`config.mk`:
```
export PLATFORM = ihp-sg13g2
export DESIGN_NAME = lif_scheduler
export DESIGN_NICKNAME = d
export VERILOG_FILES = /design/src/rtl/lif_pkg.sv /design/src/rtl/lif_update.sv /design/src/rtl/lif_scheduler.sv
export SDC_FILE = /design/constraint.sdc
export NUM_CORES = 1
export LEC_CHECK = 0
export ABC_AREA = 0
export BUFFER_PORTS_ARGS = -buffer_cell sg13g2_buf_2
export CAP_MARGIN = 40
export CELL_PAD_IN_SITES_DETAIL_PLACEMENT = 2
export CELL_PAD_IN_SITES_GLOBAL_PLACEMENT = 2
export CORE_ASPECT_RATIO = 0.6
export CORE_MARGIN = 24
export CORE_UTILIZATION = 43
export DETAILED_ROUTE_END_ITERATION = 6
export GPL_TIMING_DRIVEN = 1
export PLACE_DENSITY_LB_ADDON = 0.1
export SLEW_MARGIN = 20
export SYNTH_ARGS = -nofsm -noshare
export SYNTH_HDL_FRONTEND = slang
export SYNTH_HIERARCHICAL = 1
export SYNTH_SLANG_ARGS = --single-unit
```
`constraint.sdc`:
```
create_clock -name clk -period 3.1 [get_ports clk]
set_input_delay 0.31 -clock clk [delete_from_list [all_inputs] [get_ports clk]]
set_output_delay 0.31 -clock clk [all_outputs]
set_load 0.02 [all_outputs]
```
`src/rtl/lif_pkg.sv`:
```
// rtl/lif_pkg.sv - shared FSM encoding, default width and leak/sum helper for the LIF scheduler
package lif_pkg;

  typedef enum logic [1:0] {
    ST_IDLE,
    ST_RUN,
    ST_DONE
  } lif_state_t;

  localparam int LIF_W = 8;

  // (v >> 1) + i clamped to 2^w - 1; the extra top bit keeps the carry for w up to 31
  function automatic logic [31:0] lif_sat_sum(input logic [31:0] v, input logic [31:0] i,
                                              input int w);
    logic [32:0] s;
    logic [32:0] lim;
    s   = {1'b0, v >> 1} + {1'b0, i};
    lim = (33'd1 << w) - 33'd1;
    return (s > lim) ? lim[31:0] : s[31:0];
  endfunction

endpackage

```
`src/rtl/lif_update.sv`:
```
// rtl/lif_update.sv - combinational leak-integrate-fire step for one neuron
module lif_update
  import lif_pkg::*;
#(
  parameter int W = LIF_W
) (
  input  logic [W-1:0] v,
  input  logic [W-1:0] I,
  input  logic [W-1:0] thr,
  output logic [W-1:0] v_next,
  output logic         fire
);

  logic [W-1:0] w_sum;

  assign w_sum  = W'(lif_sat_sum(32'(v), 32'(I), W));
  assign fire   = (w_sum >= thr);
  assign v_next = fire ? '0 : w_sum;

endmodule

```
`src/rtl/lif_scheduler.sv`:
```
// rtl/lif_scheduler.sv - sweeps N neurons through one shared LIF datapath per tick, emitting spikes on valid/ready
module lif_scheduler
  import lif_pkg::*;
#(
  parameter  int N_NEURONS = 4,
  parameter  int W         = LIF_W,
  localparam int AW        = $clog2(N_NEURONS)
) (
  input  logic          clk,
  input  logic          rst_n,
  input  logic          tick,
  input  logic          clear,
  input  logic [W-1:0]  threshold,
  input  logic          cfg_we,
  input  logic [AW-1:0] cfg_addr,
  input  logic [W-1:0]  cfg_data,
  input  logic [AW-1:0] mon_addr,
  output logic [W-1:0]  mon_state,
  output logic          spike_valid,
  output logic [AW-1:0] spike_id,
  input  logic          spike_ready,
  output logic          busy,
  output logic          done,
  output logic          overrun
);

  lif_state_t    r_state;
  lif_state_t    w_state_next;
  logic [AW-1:0] r_idx;
  logic [W-1:0]  r_thr;
  logic [W-1:0]  r_v   [N_NEURONS];
  logic [W-1:0]  r_cur [N_NEURONS];
  logic          r_spike_valid;
  logic [AW-1:0] r_spike_id;
  logic          r_done;
  logic          r_overrun;
  logic          w_update;
  logic          w_last;
  logic          w_fire;
  logic [W-1:0]  w_v_next;
  logic          w_busy;

  // An unaccepted spike blocks the datapath so spike_id never changes under valid
  assign w_update = (r_state == ST_RUN) && !(r_spike_valid && !spike_ready);
  assign w_last   = w_update && (r_idx == AW'(N_NEURONS - 1));

  lif_update #(.W(W)) u_update (
    .v      (r_v[r_idx]),
    .I      (r_cur[r_idx]),
    .thr    (r_thr),
    .v_next (w_v_next),
    .fire   (w_fire)
  );

  always_comb begin
    w_state_next = r_state;
    w_busy       = 1'b0;
    case (r_state)
      ST_IDLE: if (tick) w_state_next = ST_RUN;
      ST_RUN: begin
        w_busy = 1'b1;
        if (w_last) w_state_next = ST_DONE;
      end
      ST_DONE: if (!(r_spike_valid && !spike_ready)) w_state_next = ST_IDLE;
      default: w_state_next = ST_IDLE;
    endcase
  end

  always_ff @(posedge clk or negedge rst_n) begin
    if (!rst_n) begin
      r_state       <= ST_IDLE;
      r_idx         <= '0;
      r_thr         <= '0;
      r_spike_valid <= 1'b0;
      r_spike_id    <= '0;
      r_done        <= 1'b0;
      r_overrun     <= 1'b0;
      for (int k = 0; k < N_NEURONS; k++) begin
        r_v[k]   <= '0;
        r_cur[k] <= '0;
      end
    end else begin
      r_state   <= w_state_next;
      r_done    <= w_last;
      r_overrun <= tick && (r_state != ST_IDLE);
      if (cfg_we) r_cur[cfg_addr] <= cfg_data;
      if (r_state == ST_IDLE && tick) begin
        r_thr <= threshold;
        r_idx <= '0;
      end else if (r_state == ST_IDLE && clear) begin
        for (int k = 0; k < N_NEURONS; k++) r_v[k] <= '0;
      end
      if (w_update) begin
        r_v[r_idx]    <= w_v_next;
        r_spike_valid <= w_fire;
        if (w_fire) r_spike_id <= r_idx;
        r_idx <= r_idx + AW'(1);
      end else if (r_spike_valid && spike_ready) begin
        r_spike_valid <= 1'b0;
      end
    end
  end

  assign mon_state   = r_v[mon_addr];
  assign spike_valid = r_spike_valid;
  assign spike_id    = r_spike_id;
  assign busy        = w_busy;
  assign done        = r_done;
  assign overrun     = r_overrun;

endmodule

```
==> results of run 1 <==
==> area by class of cell <==
| cell class | instances | share of cell area |
|---|---|---|
| clock buffers | 17 | 0.07464 |
| clock inverters | 15 | 0.008133 |
| inverters | 50 | 0.02765 |
| multi-input cells | 302 | 0.4267 |
| flip-flops and latches | 81 | 0.3953 |
| repair buffers | 82 | 0.06759 |
==> flip-flops by register name, indices dropped and copies added (netlist names) <==
name         cells
r_state          2
r_cur           32
overrun          1
r_v             32
done             1
r_idx            2
r_thr            8
spike_valid      1
spike_id         2
==> report_power, final <==
group	switching (mW)	total (mW)	internal (mW)
registers	0.181	2.02	1.84
clock network	0.374	1.16	0.787
logic	1.46	2.52	1.07
==> stage by stage <==
stage / power (mW) / setup slack [ns] / util / cells / instance area [um2]
finish: 5.703 / 0.2206 / 0.5146 / 547 / 10040
global route: 6.052 / 0.004262 / 0.5146 / 547 / 10040
CTS: 5.685 / 0.1565 / 0.5122 / 541 / 9992
detailed placement: 4.478 / 0.1649 / 0.4696 / 509 / 9161
global placement: 4.405 / 0.2682 / 0.4696 / 509 / 9161
floorplan: 3.797 / 0.7531 / - / 459 / 8800
==> cells in the final DEF (no fill, tap or decap), drive strengths merged, types with 12 or more instances in the layout <==
cell / count
inv: 65
a221oi: 12
mux2: 74
o21ai: 23
mux4: 23
dfrbpq: 81
nor2: 24
a21oi: 40
buf: 99
nand3: 16
nand2: 18
==> what timing repair did <==
item / CTS / global route
endpoints found under the hold margin: 0 / 0
setup buffers: 0 / 6
setup endpoints to repair: 0 / 30
==> worst max path at each step <==
stage                        start          end  slack, ns
after CTS                 r_idx[0]  spike_id[0]       0.16
after detailed placement  r_idx[0]  spike_id[1]       0.16
after global routing      r_idx[0]  spike_id[0]      0.004
after floorplan           r_idx[0]  spike_id[0]       0.75
after global placement    r_idx[1]       r_v[9]       0.27
final                     r_idx[0]  spike_id[0]       0.22
==> layer usage <==
layer,part of all wire,wire length [um],vias to the layer above,global-route usage
Metal5,0,0,-,0
Metal4,0.011,218,0,0
Metal3,0.50,10350,41,0.1347
Metal2,0.49,10160,1840,0.1721
Metal1,-,-,1898,-
==> flow_results.xml, run 1 <==
<?xml version="1.0" encoding="UTF-8"?>
<metrics>
  <group name="yosys">
    <metric name="synth_area_per_cell" unit="um2">19.17</metric>
    <metric name="syn-cell-area" unit="um2">8800</metric>
    <metric name="synthesis.yosys.warnings" unit="">4</metric>
    <metric name="postSynthCellCount" unit="">459</metric>
    <metric name="syn-num-nets" unit="">485</metric>
  </group>
  <group name="worst_setup_path">
    <metric name="largest_delay_share_family_worst_path" unit="">simple AND/OR/NAND/NOR gates</metric>
    <metric name="critical_path.endpoint_type" unit="">flop</metric>
    <metric name="critical_path.reg2reg.endpoint" unit="">spike_id[0]</metric>
    <metric name="cp_slowest_cell" unit="">sg13g2_mux4_1</metric>
    <metric name="worstPathBufferInverterCount" unit="">2</metric>
    <metric name="critPathArrivalTime" unit="ns">3.06</metric>
    <metric name="cp-start-kind" unit="">flop</metric>
    <metric name="rr_startpoint" unit="">r_idx[0]</metric>
    <metric name="cp_num_cells" unit="">12</metric>
    <metric name="worst-r2r-setup-slack" unit="ns">0.22</metric>
    <metric name="timing.setup.critical_path_class" unit="">reg -&gt; reg</metric>
    <metric name="worst-r2r-cell-count" unit="">12</metric>
    <metric name="crit_path_max_fanout" unit="">8</metric>
    <metric name="cp.required" unit="ns">3.28</metric>
    <metric name="crit_chain" unit="">buf_1, mux4_1, xnor2_1, nor4_2, a221oi_1, buf_1, nand2b_1, a221oi_1, nand3_1, nand2b_1, nand3_1, mux2_1</metric>
    <metric name="delay_contributed_by_the_slowest_stage_of_the_critical_path" unit="ns">0.40</metric>
  </group>
  <group name="sta">
    <metric name="setup_total_negative_slack" unit="ns">0</metric>
    <metric name="final_hold_viol_count" unit="">0</metric>
    <metric name="worst_slew_margin_rel" unit="">0.6704</metric>
    <metric name="final_hold_slack" unit="ns">0.2036</metric>
    <metric name="total_of_endpoints_with_negative_setup_slack_in_the_final_report" unit="">0</metric>
    <metric name="clock.fmax" unit="MHz">347.3</metric>
    <metric name="number_of_max_fanout_violations_in_the_final_report" unit="">1</metric>
    <metric name="tightest_slew" unit="ns">0.8264</metric>
    <metric name="worst_clock_skew" unit="ns">0.005180</metric>
    <metric name="finalWorstPathRequiredPeriod" unit="ns">2.879</metric>
    <metric name="count_of_final_max_slew_check_failures" unit="">0</metric>
    <metric name="finalCritPeriodShare" unit="">0.9288</metric>
    <metric name="rsz0062_at_grt" unit="">false</metric>
  </group>
  <group name="cells_and_area">
    <metric name="footprint_of_the_multi_input_gates" unit="um2">4284</metric>
    <metric name="finalNetCount" unit="">560</metric>
    <metric name="layout.filler_cells" unit="">1139</metric>
    <metric name="regArea" unit="um2">3968</metric>
    <metric name="drive_gt1_frac" unit="">0.1280</metric>
    <metric name="diodes" unit="">0</metric>
    <metric name="syn_to_final_growth" unit="%">14.08</metric>
  </group>
  <group name="clock_tree">
    <metric name="path_clk_slew" unit="ns">0.03</metric>
    <metric name="cts_tree" unit="">built</metric>
    <metric name="cts_max_level" unit="">4</metric>
    <metric name="cts_num_sinks" unit="">81</metric>
    <metric name="clock-root-buffer" unit="">sg13g2_buf_8</metric>
    <metric name="number_of_buffers_between_clock_root_and_the_deepest_sink" unit="">2</metric>
    <metric name="clk-insertion-delay-late" unit="ns">0.30</metric>
    <metric name="postCtsHoldBufs" unit="">0</metric>
    <metric name="tritoncts.num_buffers" unit="">17</metric>
    <metric name="post_cts.resized_instances" unit="">0</metric>
  </group>
  <group name="global_routing">
    <metric name="grt_use_total" unit="">0.07587</metric>
    <metric name="grt_antenna_before_repair" unit="">0</metric>
    <metric name="grt_pass1_wl" unit="um">31880</metric>
    <metric name="globalRoute.totalOverflow" unit="">0</metric>
    <metric name="pin_count_of_the_biggest_net_entering_global_routing" unit="">17</metric>
    <metric name="number_of_global_route_vias_before_repair" unit="">4329</metric>
  </group>
  <group name="pwr">
    <metric name="vdd_drop_max" unit="mV">6.094</metric>
    <metric name="pwr_density" unit="nW/um2">568.1</metric>
    <metric name="power_leakage" unit="nW">650.3</metric>
  </group>
  <group name="hold_path">
    <metric name="min_path_cells" unit="">2</metric>
    <metric name="min-delay-path-class" unit="">in -&gt; reg</metric>
    <metric name="hold_path.startpoint" unit="">tick</metric>
    <metric name="timing.hold.worst_endpoint" unit="">overrun</metric>
  </group>
  <group name="flow_run">
    <metric name="maxCapViolCount" unit="">0</metric>
  </group>
  <group name="route">
    <metric name="num_vias" unit="">3779</metric>
    <metric name="viasPerCell" unit="">6.909</metric>
    <metric name="drtPass1Iterations" unit="">4</metric>
    <metric name="drt_drc_violations_left" unit="">0</metric>
    <metric name="drt.antenna.violating_nets" unit="">0</metric>
    <metric name="post_drt_wl_per_cell" unit="um">37.88</metric>
    <metric name="drt_iter0_markers" unit="">209</metric>
    <metric name="finalWirelength" unit="um">20720</metric>
  </group>
  <group name="floorplanning">
    <metric name="taps_inserted" unit="">0</metric>
    <metric name="die_y" unit="um">158.8</metric>
    <metric name="initial_utilization" unit="">0.4511</metric>
    <metric name="dieArea" unit="um2">36950</metric>
    <metric name="placeableCoreArea" unit="um2">19510</metric>
    <metric name="fp.dieW" unit="um">232.7</metric>
    <metric name="io-pin-count" unit="">40</metric>
    <metric name="placementRows" unit="">28</metric>
  </group>
  <group name="place">
    <metric name="count_of_buffers_inserted_at_the_top_level_ports" unit="">39</metric>
    <metric name="gpl.final_weighted_congestion" unit="">0.4766</metric>
    <metric name="detailed_place_hpwl" unit="um">15530</metric>
  </group>
  <group name="status">
    <metric name="outcome" unit="">complete, but fails checks</metric>
    <metric name="violations" unit="">fanout limit</metric>
  </group>
</metrics>
Power figures use the tool's default switching activity.
==> inputs of run 2 (changes only) <==
Settings changed: CORE_UTILIZATION 43 to 44, CTS_BUF_LIST set to sg13g2_buf_2, PLACE_DENSITY_LB_ADDON 0.1 to 0.2.
==> flow_results.xml, run 2 (synthesis results as in run 1) <==
<?xml version="1.0" encoding="UTF-8"?>
<metrics>
  <group name="global_routing">
    <metric name="grt_pass1_wl" unit="um">31070</metric>
    <metric name="pin_count_of_the_biggest_net_entering_global_routing" unit="">17</metric>
    <metric name="grt_use_total" unit="">0.07511</metric>
    <metric name="number_of_global_route_vias_before_repair" unit="">4293</metric>
    <metric name="globalRoute.totalOverflow" unit="">0</metric>
    <metric name="grt_antenna_before_repair" unit="">0</metric>
  </group>
  <group name="worst_setup_path">
    <metric name="crit_path_start" unit="">r_idx[0]</metric>
    <metric name="cp_slowest_cell" unit="">sg13g2_a221oi_1</metric>
    <metric name="rr_startpoint" unit="">r_idx[0]</metric>
    <metric name="worst-r2r-setup-slack" unit="ns">0.24</metric>
    <metric name="worstPathBufferInverterCount" unit="">2</metric>
    <metric name="cp.required" unit="ns">3.32</metric>
    <metric name="critical_path.endpoint_type" unit="">flop</metric>
    <metric name="timing.setup.critical_path_class" unit="">reg -&gt; reg</metric>
    <metric name="cp-start-kind" unit="">flop</metric>
    <metric name="delay_contributed_by_the_slowest_stage_of_the_critical_path" unit="ns">0.44</metric>
    <metric name="crit_path_max_fanout" unit="">8</metric>
    <metric name="critPathArrivalTime" unit="ns">3.07</metric>
    <metric name="largest_delay_share_family_worst_path" unit="">compound AO/OA/AOI/OAI gates</metric>
    <metric name="crit_chain" unit="">buf_2, mux4_1, a22oi_1, o21ai_1, a221oi_1, and4_2, a221oi_1, nand3_1, buf_1, o21ai_1, nor2_1, mux2_1</metric>
    <metric name="critical_path.reg2reg.endpoint" unit="">r_v[9]</metric>
    <metric name="worst-r2r-cell-count" unit="">12</metric>
  </group>
  <group name="clock_tree">
    <metric name="clk-insertion-delay-late" unit="ns">0.35</metric>
    <metric name="number_of_buffers_between_clock_root_and_the_deepest_sink" unit="">2</metric>
    <metric name="tritoncts.num_buffers" unit="">17</metric>
    <metric name="path_clk_slew" unit="ns">0.09</metric>
    <metric name="cts_num_sinks" unit="">81</metric>
    <metric name="post_cts.resized_instances" unit="">0</metric>
    <metric name="clock-root-buffer" unit="">sg13g2_buf_2</metric>
    <metric name="cts_tree" unit="">built</metric>
    <metric name="postCtsHoldBufs" unit="">0</metric>
    <metric name="cts_max_level" unit="">4</metric>
    <metric name="postCtsSetupBuffers" unit="">0</metric>
  </group>
  <group name="pwr">
    <metric name="vdd_drop_max" unit="mV">4.160</metric>
    <metric name="pwr_density" unit="nW/um2">524.9</metric>
    <metric name="finalPower" unit="mW">4.963</metric>
    <metric name="power_leakage" unit="nW">651.7</metric>
  </group>
  <group name="hold_path">
    <metric name="min_path_cells" unit="">2</metric>
    <metric name="timing.hold.worst_endpoint" unit="">r_thr[6]</metric>
    <metric name="min-delay-path-class" unit="">in -&gt; reg</metric>
    <metric name="hold_path.startpoint" unit="">threshold[6]</metric>
  </group>
  <group name="cells_and_area">
    <metric name="footprint_of_the_multi_input_gates" unit="um2">4284</metric>
    <metric name="syn_to_final_growth" unit="%">7.443</metric>
    <metric name="diodes" unit="">0</metric>
    <metric name="finalNonFillerCells" unit="">549</metric>
    <metric name="regArea" unit="um2">3968</metric>
    <metric name="layout.cells.most_common" unit="">sg13g2_dfrbpq_1</metric>
    <metric name="layout.filler_cells" unit="">1189</metric>
    <metric name="layout_top_registers" unit="">r_cur x32, r_v x32, r_thr x8</metric>
    <metric name="finalNetCount" unit="">562</metric>
    <metric name="drive_gt1_frac" unit="">0.1293</metric>
    <metric name="most-common-layout-cells" unit="">81 x sg13g2_dfrbpq_1, 74 x sg13g2_mux2_1, 64 x sg13g2_inv_1</metric>
  </group>
  <group name="sta">
    <metric name="tightest_slew" unit="ns">0.8730</metric>
    <metric name="count_of_final_max_slew_check_failures" unit="">0</metric>
    <metric name="finalCritPeriodShare" unit="">0.9217</metric>
    <metric name="worst_slew_margin_rel" unit="">0.6518</metric>
    <metric name="clock.fmax" unit="MHz">350.0</metric>
    <metric name="worst_clock_skew" unit="ns">0.02607</metric>
    <metric name="finalWorstPathRequiredPeriod" unit="ns">2.857</metric>
    <metric name="final_hold_viol_count" unit="">0</metric>
    <metric name="total_of_endpoints_with_negative_setup_slack_in_the_final_report" unit="">0</metric>
    <metric name="number_of_max_fanout_violations_in_the_final_report" unit="">1</metric>
  </group>
  <group name="route">
    <metric name="route.layer.metal2.wl" unit="um">9614</metric>
    <metric name="num_vias" unit="">3815</metric>
    <metric name="drt_iter0_markers" unit="">176</metric>
    <metric name="drtPass1Iterations" unit="">4</metric>
    <metric name="finalWirelength" unit="um">20170</metric>
    <metric name="drt_drc_violations_left" unit="">0</metric>
    <metric name="metal3WireLength" unit="um">10240</metric>
    <metric name="metal4_routed_length" unit="um">317</metric>
    <metric name="post_drt_wl_per_cell" unit="um">36.74</metric>
    <metric name="top_signal_layer_used" unit="">Metal4</metric>
    <metric name="viasPerCell" unit="">6.949</metric>
    <metric name="drt.antenna.violating_nets" unit="">0</metric>
  </group>
  <group name="floorplanning">
    <metric name="io-pin-count" unit="">40</metric>
    <metric name="fp.dieW" unit="um">230.6</metric>
    <metric name="dieArea" unit="um2">36330</metric>
    <metric name="taps_inserted" unit="">0</metric>
    <metric name="placeableCoreArea" unit="um2">19310</metric>
    <metric name="placementRows" unit="">28</metric>
    <metric name="initial_utilization" unit="">0.4558</metric>
    <metric name="die_y" unit="um">157.5</metric>
  </group>
  <group name="place">
    <metric name="count_of_buffers_inserted_at_the_top_level_ports" unit="">39</metric>
    <metric name="gpl.final_weighted_congestion" unit="">0.4684</metric>
    <metric name="post-place-cells" unit="">506</metric>
    <metric name="detailed_place_hpwl" unit="um">15490</metric>
  </group>
  <group name="status">
    <metric name="violations" unit="">fanout limit</metric>
    <metric name="outcome" unit="">complete, but fails checks</metric>
  </group>
  <group name="flow_run">
    <metric name="maxCapViolCount" unit="">0</metric>
  </group>
</metrics>
==> run 2: final cells by class <==
| cell class | instances | area share |
|---|---|---|
| repair buffers | 84 | 0.07292 |
| inverters | 50 | 0.02936 |
| multi-input cells | 302 | 0.4531 |
| clock inverters | 15 | 0.008636 |
| flip-flops and latches | 81 | 0.4197 |
| clock buffers | 17 | 0.01631 |
==> run 2: routing by layer <==
metal | up-vias | global-route usage
Metal1 | 1893 | -
Metal2 | 1875 | 0.1668
Metal3 | 47 | 0.1353
Metal4 | 0 | 0.001982
Metal5 | - | 0
==> run 2: worst max path at each step <==
stage / to / slack, ns / cells after the start
floorplan: spike_id[0] / 0.75 / 14
global placement: spike_id[0] / 0.30 / 12
detailed placement: spike_id[1] / 0.11 / 12
CTS: spike_id[1] / 0.07 / 12
global route: spike_id[1] / -0.002 / 11
finish: r_v[9] / 0.24 / 12
==> run 2: where the power goes <==
group / total (mW) / switching, mW / internal (mW)
clock network: 0.380 / 0.258 / 0.122
registers: 1.98 / 0.160 / 1.82
logic: 2.60 / 1.50 / 1.11
==> run 2: stage by stage <==
step                      instance area, um2    util  setup WS [ns]   TNS (ns)  hold slack [ns]
after floorplan                         8800       -         0.7531          0           0.2953
after global placement                  9137  0.4733         0.2972          0           0.3095
after detailed placement                9137  0.4733         0.1134          0           0.3103
after CTS                               9373  0.4855        0.06843          0           0.1162
after global routing                    9455  0.4898      -0.001834  -0.001834          0.08569
final                                   9455  0.4898         0.2428          0           0.1369
==> inputs of run 3 (changes only) <==
Settings changed: CORE_MARGIN 24 to 20.
==> flow_results.xml, run 3 (synthesis results as in run 1) <==
<?xml version="1.0" encoding="UTF-8"?>
<metrics>
  <group name="status">
    <metric name="outcome" unit="">complete, but fails checks</metric>
    <metric name="violations" unit="">fanout limit</metric>
  </group>
  <group name="sta">
    <metric name="worst_clock_skew" unit="ns">0.01345</metric>
    <metric name="number_of_max_fanout_violations_in_the_final_report" unit="">1</metric>
    <metric name="clock.fmax" unit="MHz">347.1</metric>
    <metric name="timing.final.ws_setup" unit="ns">0.2188</metric>
    <metric name="worst_slew_margin_rel" unit="">0.6434</metric>
    <metric name="finalWorstPathRequiredPeriod" unit="ns">2.881</metric>
    <metric name="tightest_slew" unit="ns">0.8940</metric>
    <metric name="count_of_final_max_slew_check_failures" unit="">0</metric>
    <metric name="setup_total_negative_slack" unit="ns">0</metric>
    <metric name="finalCritPeriodShare" unit="">0.9294</metric>
    <metric name="final_hold_viol_count" unit="">0</metric>
    <metric name="total_of_endpoints_with_negative_setup_slack_in_the_final_report" unit="">0</metric>
  </group>
  <group name="worst_setup_path">
    <metric name="worst-r2r-setup-slack" unit="ns">0.22</metric>
    <metric name="cp_num_cells" unit="">12</metric>
    <metric name="critical_path.reg2reg.endpoint" unit="">r_v[8]</metric>
    <metric name="cp-start-kind" unit="">flop</metric>
    <metric name="crit_top_cell" unit="">sg13g2_nor2_1</metric>
    <metric name="critPathArrivalTime" unit="ns">3.11</metric>
    <metric name="worstPathBufferInverterCount" unit="">2</metric>
    <metric name="delay_contributed_by_the_slowest_stage_of_the_critical_path" unit="ns">0.37</metric>
    <metric name="rr_startpoint" unit="">r_idx[1]</metric>
    <metric name="crit_path_max_fanout" unit="">7</metric>
    <metric name="timing.setup.critical_path_class" unit="">reg -&gt; reg</metric>
    <metric name="worst-r2r-cell-count" unit="">12</metric>
    <metric name="crit_end" unit="">r_v[8]</metric>
    <metric name="cp.required" unit="ns">3.33</metric>
    <metric name="cp_slowest_cell" unit="">sg13g2_mux4_1</metric>
    <metric name="crit_chain" unit="">buf_1, mux4_1, nor2_1, nor2_1, a21oi_1, nor2_1, xnor2_1, a221oi_1, a221oi_1, buf_1, nor2_1, mux2_1</metric>
    <metric name="critical_path.endpoint_type" unit="">flop</metric>
    <metric name="crit_path_start" unit="">r_idx[1]</metric>
    <metric name="largest_delay_share_family_worst_path" unit="">simple AND/OR/NAND/NOR gates</metric>
  </group>
  <group name="cells_and_area">
    <metric name="finalNetCount" unit="">561</metric>
    <metric name="most-common-layout-cells" unit="">81 x sg13g2_dfrbpq_1, 74 x sg13g2_mux2_1, 64 x sg13g2_inv_1</metric>
    <metric name="layout.filler_cells" unit="">1197</metric>
    <metric name="diodes" unit="">0</metric>
    <metric name="syn_to_final_growth" unit="%">7.567</metric>
    <metric name="finalNonFillerCells" unit="">548</metric>
    <metric name="layout.cells.most_common" unit="">sg13g2_dfrbpq_1</metric>
    <metric name="drive_gt1_frac" unit="">0.1350</metric>
    <metric name="layout_top_registers" unit="">r_cur x32, r_v x32, r_thr x8</metric>
  </group>
  <group name="clock_tree">
    <metric name="tritoncts.num_buffers" unit="">17</metric>
    <metric name="cts_max_level" unit="">4</metric>
    <metric name="cts_num_sinks" unit="">81</metric>
    <metric name="path_clk_slew" unit="ns">0.07</metric>
    <metric name="clock-root-buffer" unit="">sg13g2_buf_2</metric>
    <metric name="postCtsHoldBufs" unit="">0</metric>
    <metric name="clk-insertion-delay-late" unit="ns">0.35</metric>
    <metric name="number_of_buffers_between_clock_root_and_the_deepest_sink" unit="">2</metric>
    <metric name="cts_tree" unit="">built</metric>
  </group>
  <group name="place">
    <metric name="detailed_place_hpwl" unit="um">15660</metric>
    <metric name="post-place-cells" unit="">512</metric>
    <metric name="dp_slack" unit="ns">0.1982</metric>
    <metric name="gpl.final_weighted_congestion" unit="">0.4881</metric>
    <metric name="count_of_buffers_inserted_at_the_top_level_ports" unit="">39</metric>
  </group>
  <group name="route">
    <metric name="drt_iter0_markers" unit="">169</metric>
    <metric name="drt_drc_violations_left" unit="">0</metric>
    <metric name="drt.antenna.violating_nets" unit="">0</metric>
    <metric name="viasPerCell" unit="">6.995</metric>
    <metric name="post_drt_wl_per_cell" unit="um">36.77</metric>
    <metric name="finalWirelength" unit="um">20150</metric>
    <metric name="drtPass1Iterations" unit="">4</metric>
    <metric name="num_vias" unit="">3833</metric>
  </group>
  <group name="floorplanning">
    <metric name="fp.dieW" unit="um">222.6</metric>
    <metric name="dieArea" unit="um2">33280</metric>
    <metric name="initial_utilization" unit="">0.4558</metric>
    <metric name="placeableCoreArea" unit="um2">19310</metric>
    <metric name="die_y" unit="um">149.5</metric>
    <metric name="io-pin-count" unit="">40</metric>
    <metric name="taps_inserted" unit="">0</metric>
    <metric name="placementRows" unit="">28</metric>
  </group>
  <group name="pwr">
    <metric name="finalPower" unit="mW">4.933</metric>
    <metric name="pwr_density" unit="nW/um2">521.1</metric>
    <metric name="vdd_drop_max" unit="mV">8.455</metric>
    <metric name="power_leakage" unit="nW">649.7</metric>
  </group>
  <group name="global_routing">
    <metric name="grt_antenna_before_repair" unit="">0</metric>
    <metric name="globalRoute.totalOverflow" unit="">0</metric>
    <metric name="grt_pass1_wl" unit="um">30520</metric>
    <metric name="grt_use_total" unit="">0.08214</metric>
    <metric name="number_of_global_route_vias_before_repair" unit="">4194</metric>
    <metric name="pin_count_of_the_biggest_net_entering_global_routing" unit="">17</metric>
  </group>
  <group name="hold_path">
    <metric name="min-delay-path-class" unit="">in -&gt; reg</metric>
  </group>
  <group name="flow_run">
    <metric name="maxCapViolCount" unit="">0</metric>
  </group>
</metrics>
-- run 3: what timing repair did --
item | 4_1_cts | 5_1_grt
setup buffers | 0 | 4
endpoints found under the setup margin | 0 | 28
gates resized for setup | 0 | 1
-- run 3: worst min path at each step --
stage	to	cells after the start	slack (ns)	start
3_5_place_dp	r_cur[9]	1	0.31	r_cur[9]
2_1_floorplan	r_state[1]	2	0.30	r_state[1]
4_1_cts	overrun	2	0.12	tick
5_1_grt	overrun	2	0.09	tick
3_3_place_gp	r_cur[17]	1	0.31	r_cur[17]
6_report	overrun	2	0.15	tick
-- run 3: metal layers --
metal | wire length [um] | vias up | GRT usage
Metal1 | - | 1893 | -
Metal2 | 9857 | 1877 | 0.1853
Metal3 | 9975 | 63 | 0.1463
Metal4 | 315 | 0 | 0.0009472
Metal5 | 0 | - | 0
-- run 3: worst reg2reg max path, stage delays in order (launching register included) --
cell             delay [ns]
sg13g2_dfrbpq_1        0.36
sg13g2_buf_1           0.21
sg13g2_mux4_1          0.37
sg13g2_nor2_1          0.25
sg13g2_nor2_1          0.12
sg13g2_a21oi_1         0.15
sg13g2_nor2_1          0.09
sg13g2_xnor2_1         0.16
sg13g2_a221oi_1        0.31
sg13g2_a221oi_1        0.20
sg13g2_buf_1           0.18
sg13g2_nor2_1          0.23
sg13g2_mux2_1          0.16
-- run 3: layout make-up --
class                      count  area, um2  area share
multi-input combinational    302       4287      0.4529
clock buffer                  17      154.2     0.01629
clock inverter                15      81.65    0.008626
timing repair buffer          83      696.7     0.07361
inverter                      50      277.6     0.02933
sequential                    81       3968      0.4192
-- run 3: where the power goes --
group | switching [mW] | total, mW | internal [mW]
logic | 1.49 | 2.56 | 1.08
clock network | 0.257 | 0.380 | 0.122
registers | 0.170 | 1.99 | 1.82
-- run 3: through the flow --
step	utilization	instance area, um2	hold WS [ns]
floorplan	-	8800	0.2953
global placement	0.4761	9192	0.3076
detailed placement	0.4761	9192	0.3123
CTS	0.4883	9428	0.1209
global route	0.4903	9466	0.08785
finish	0.4903	9466	0.1476
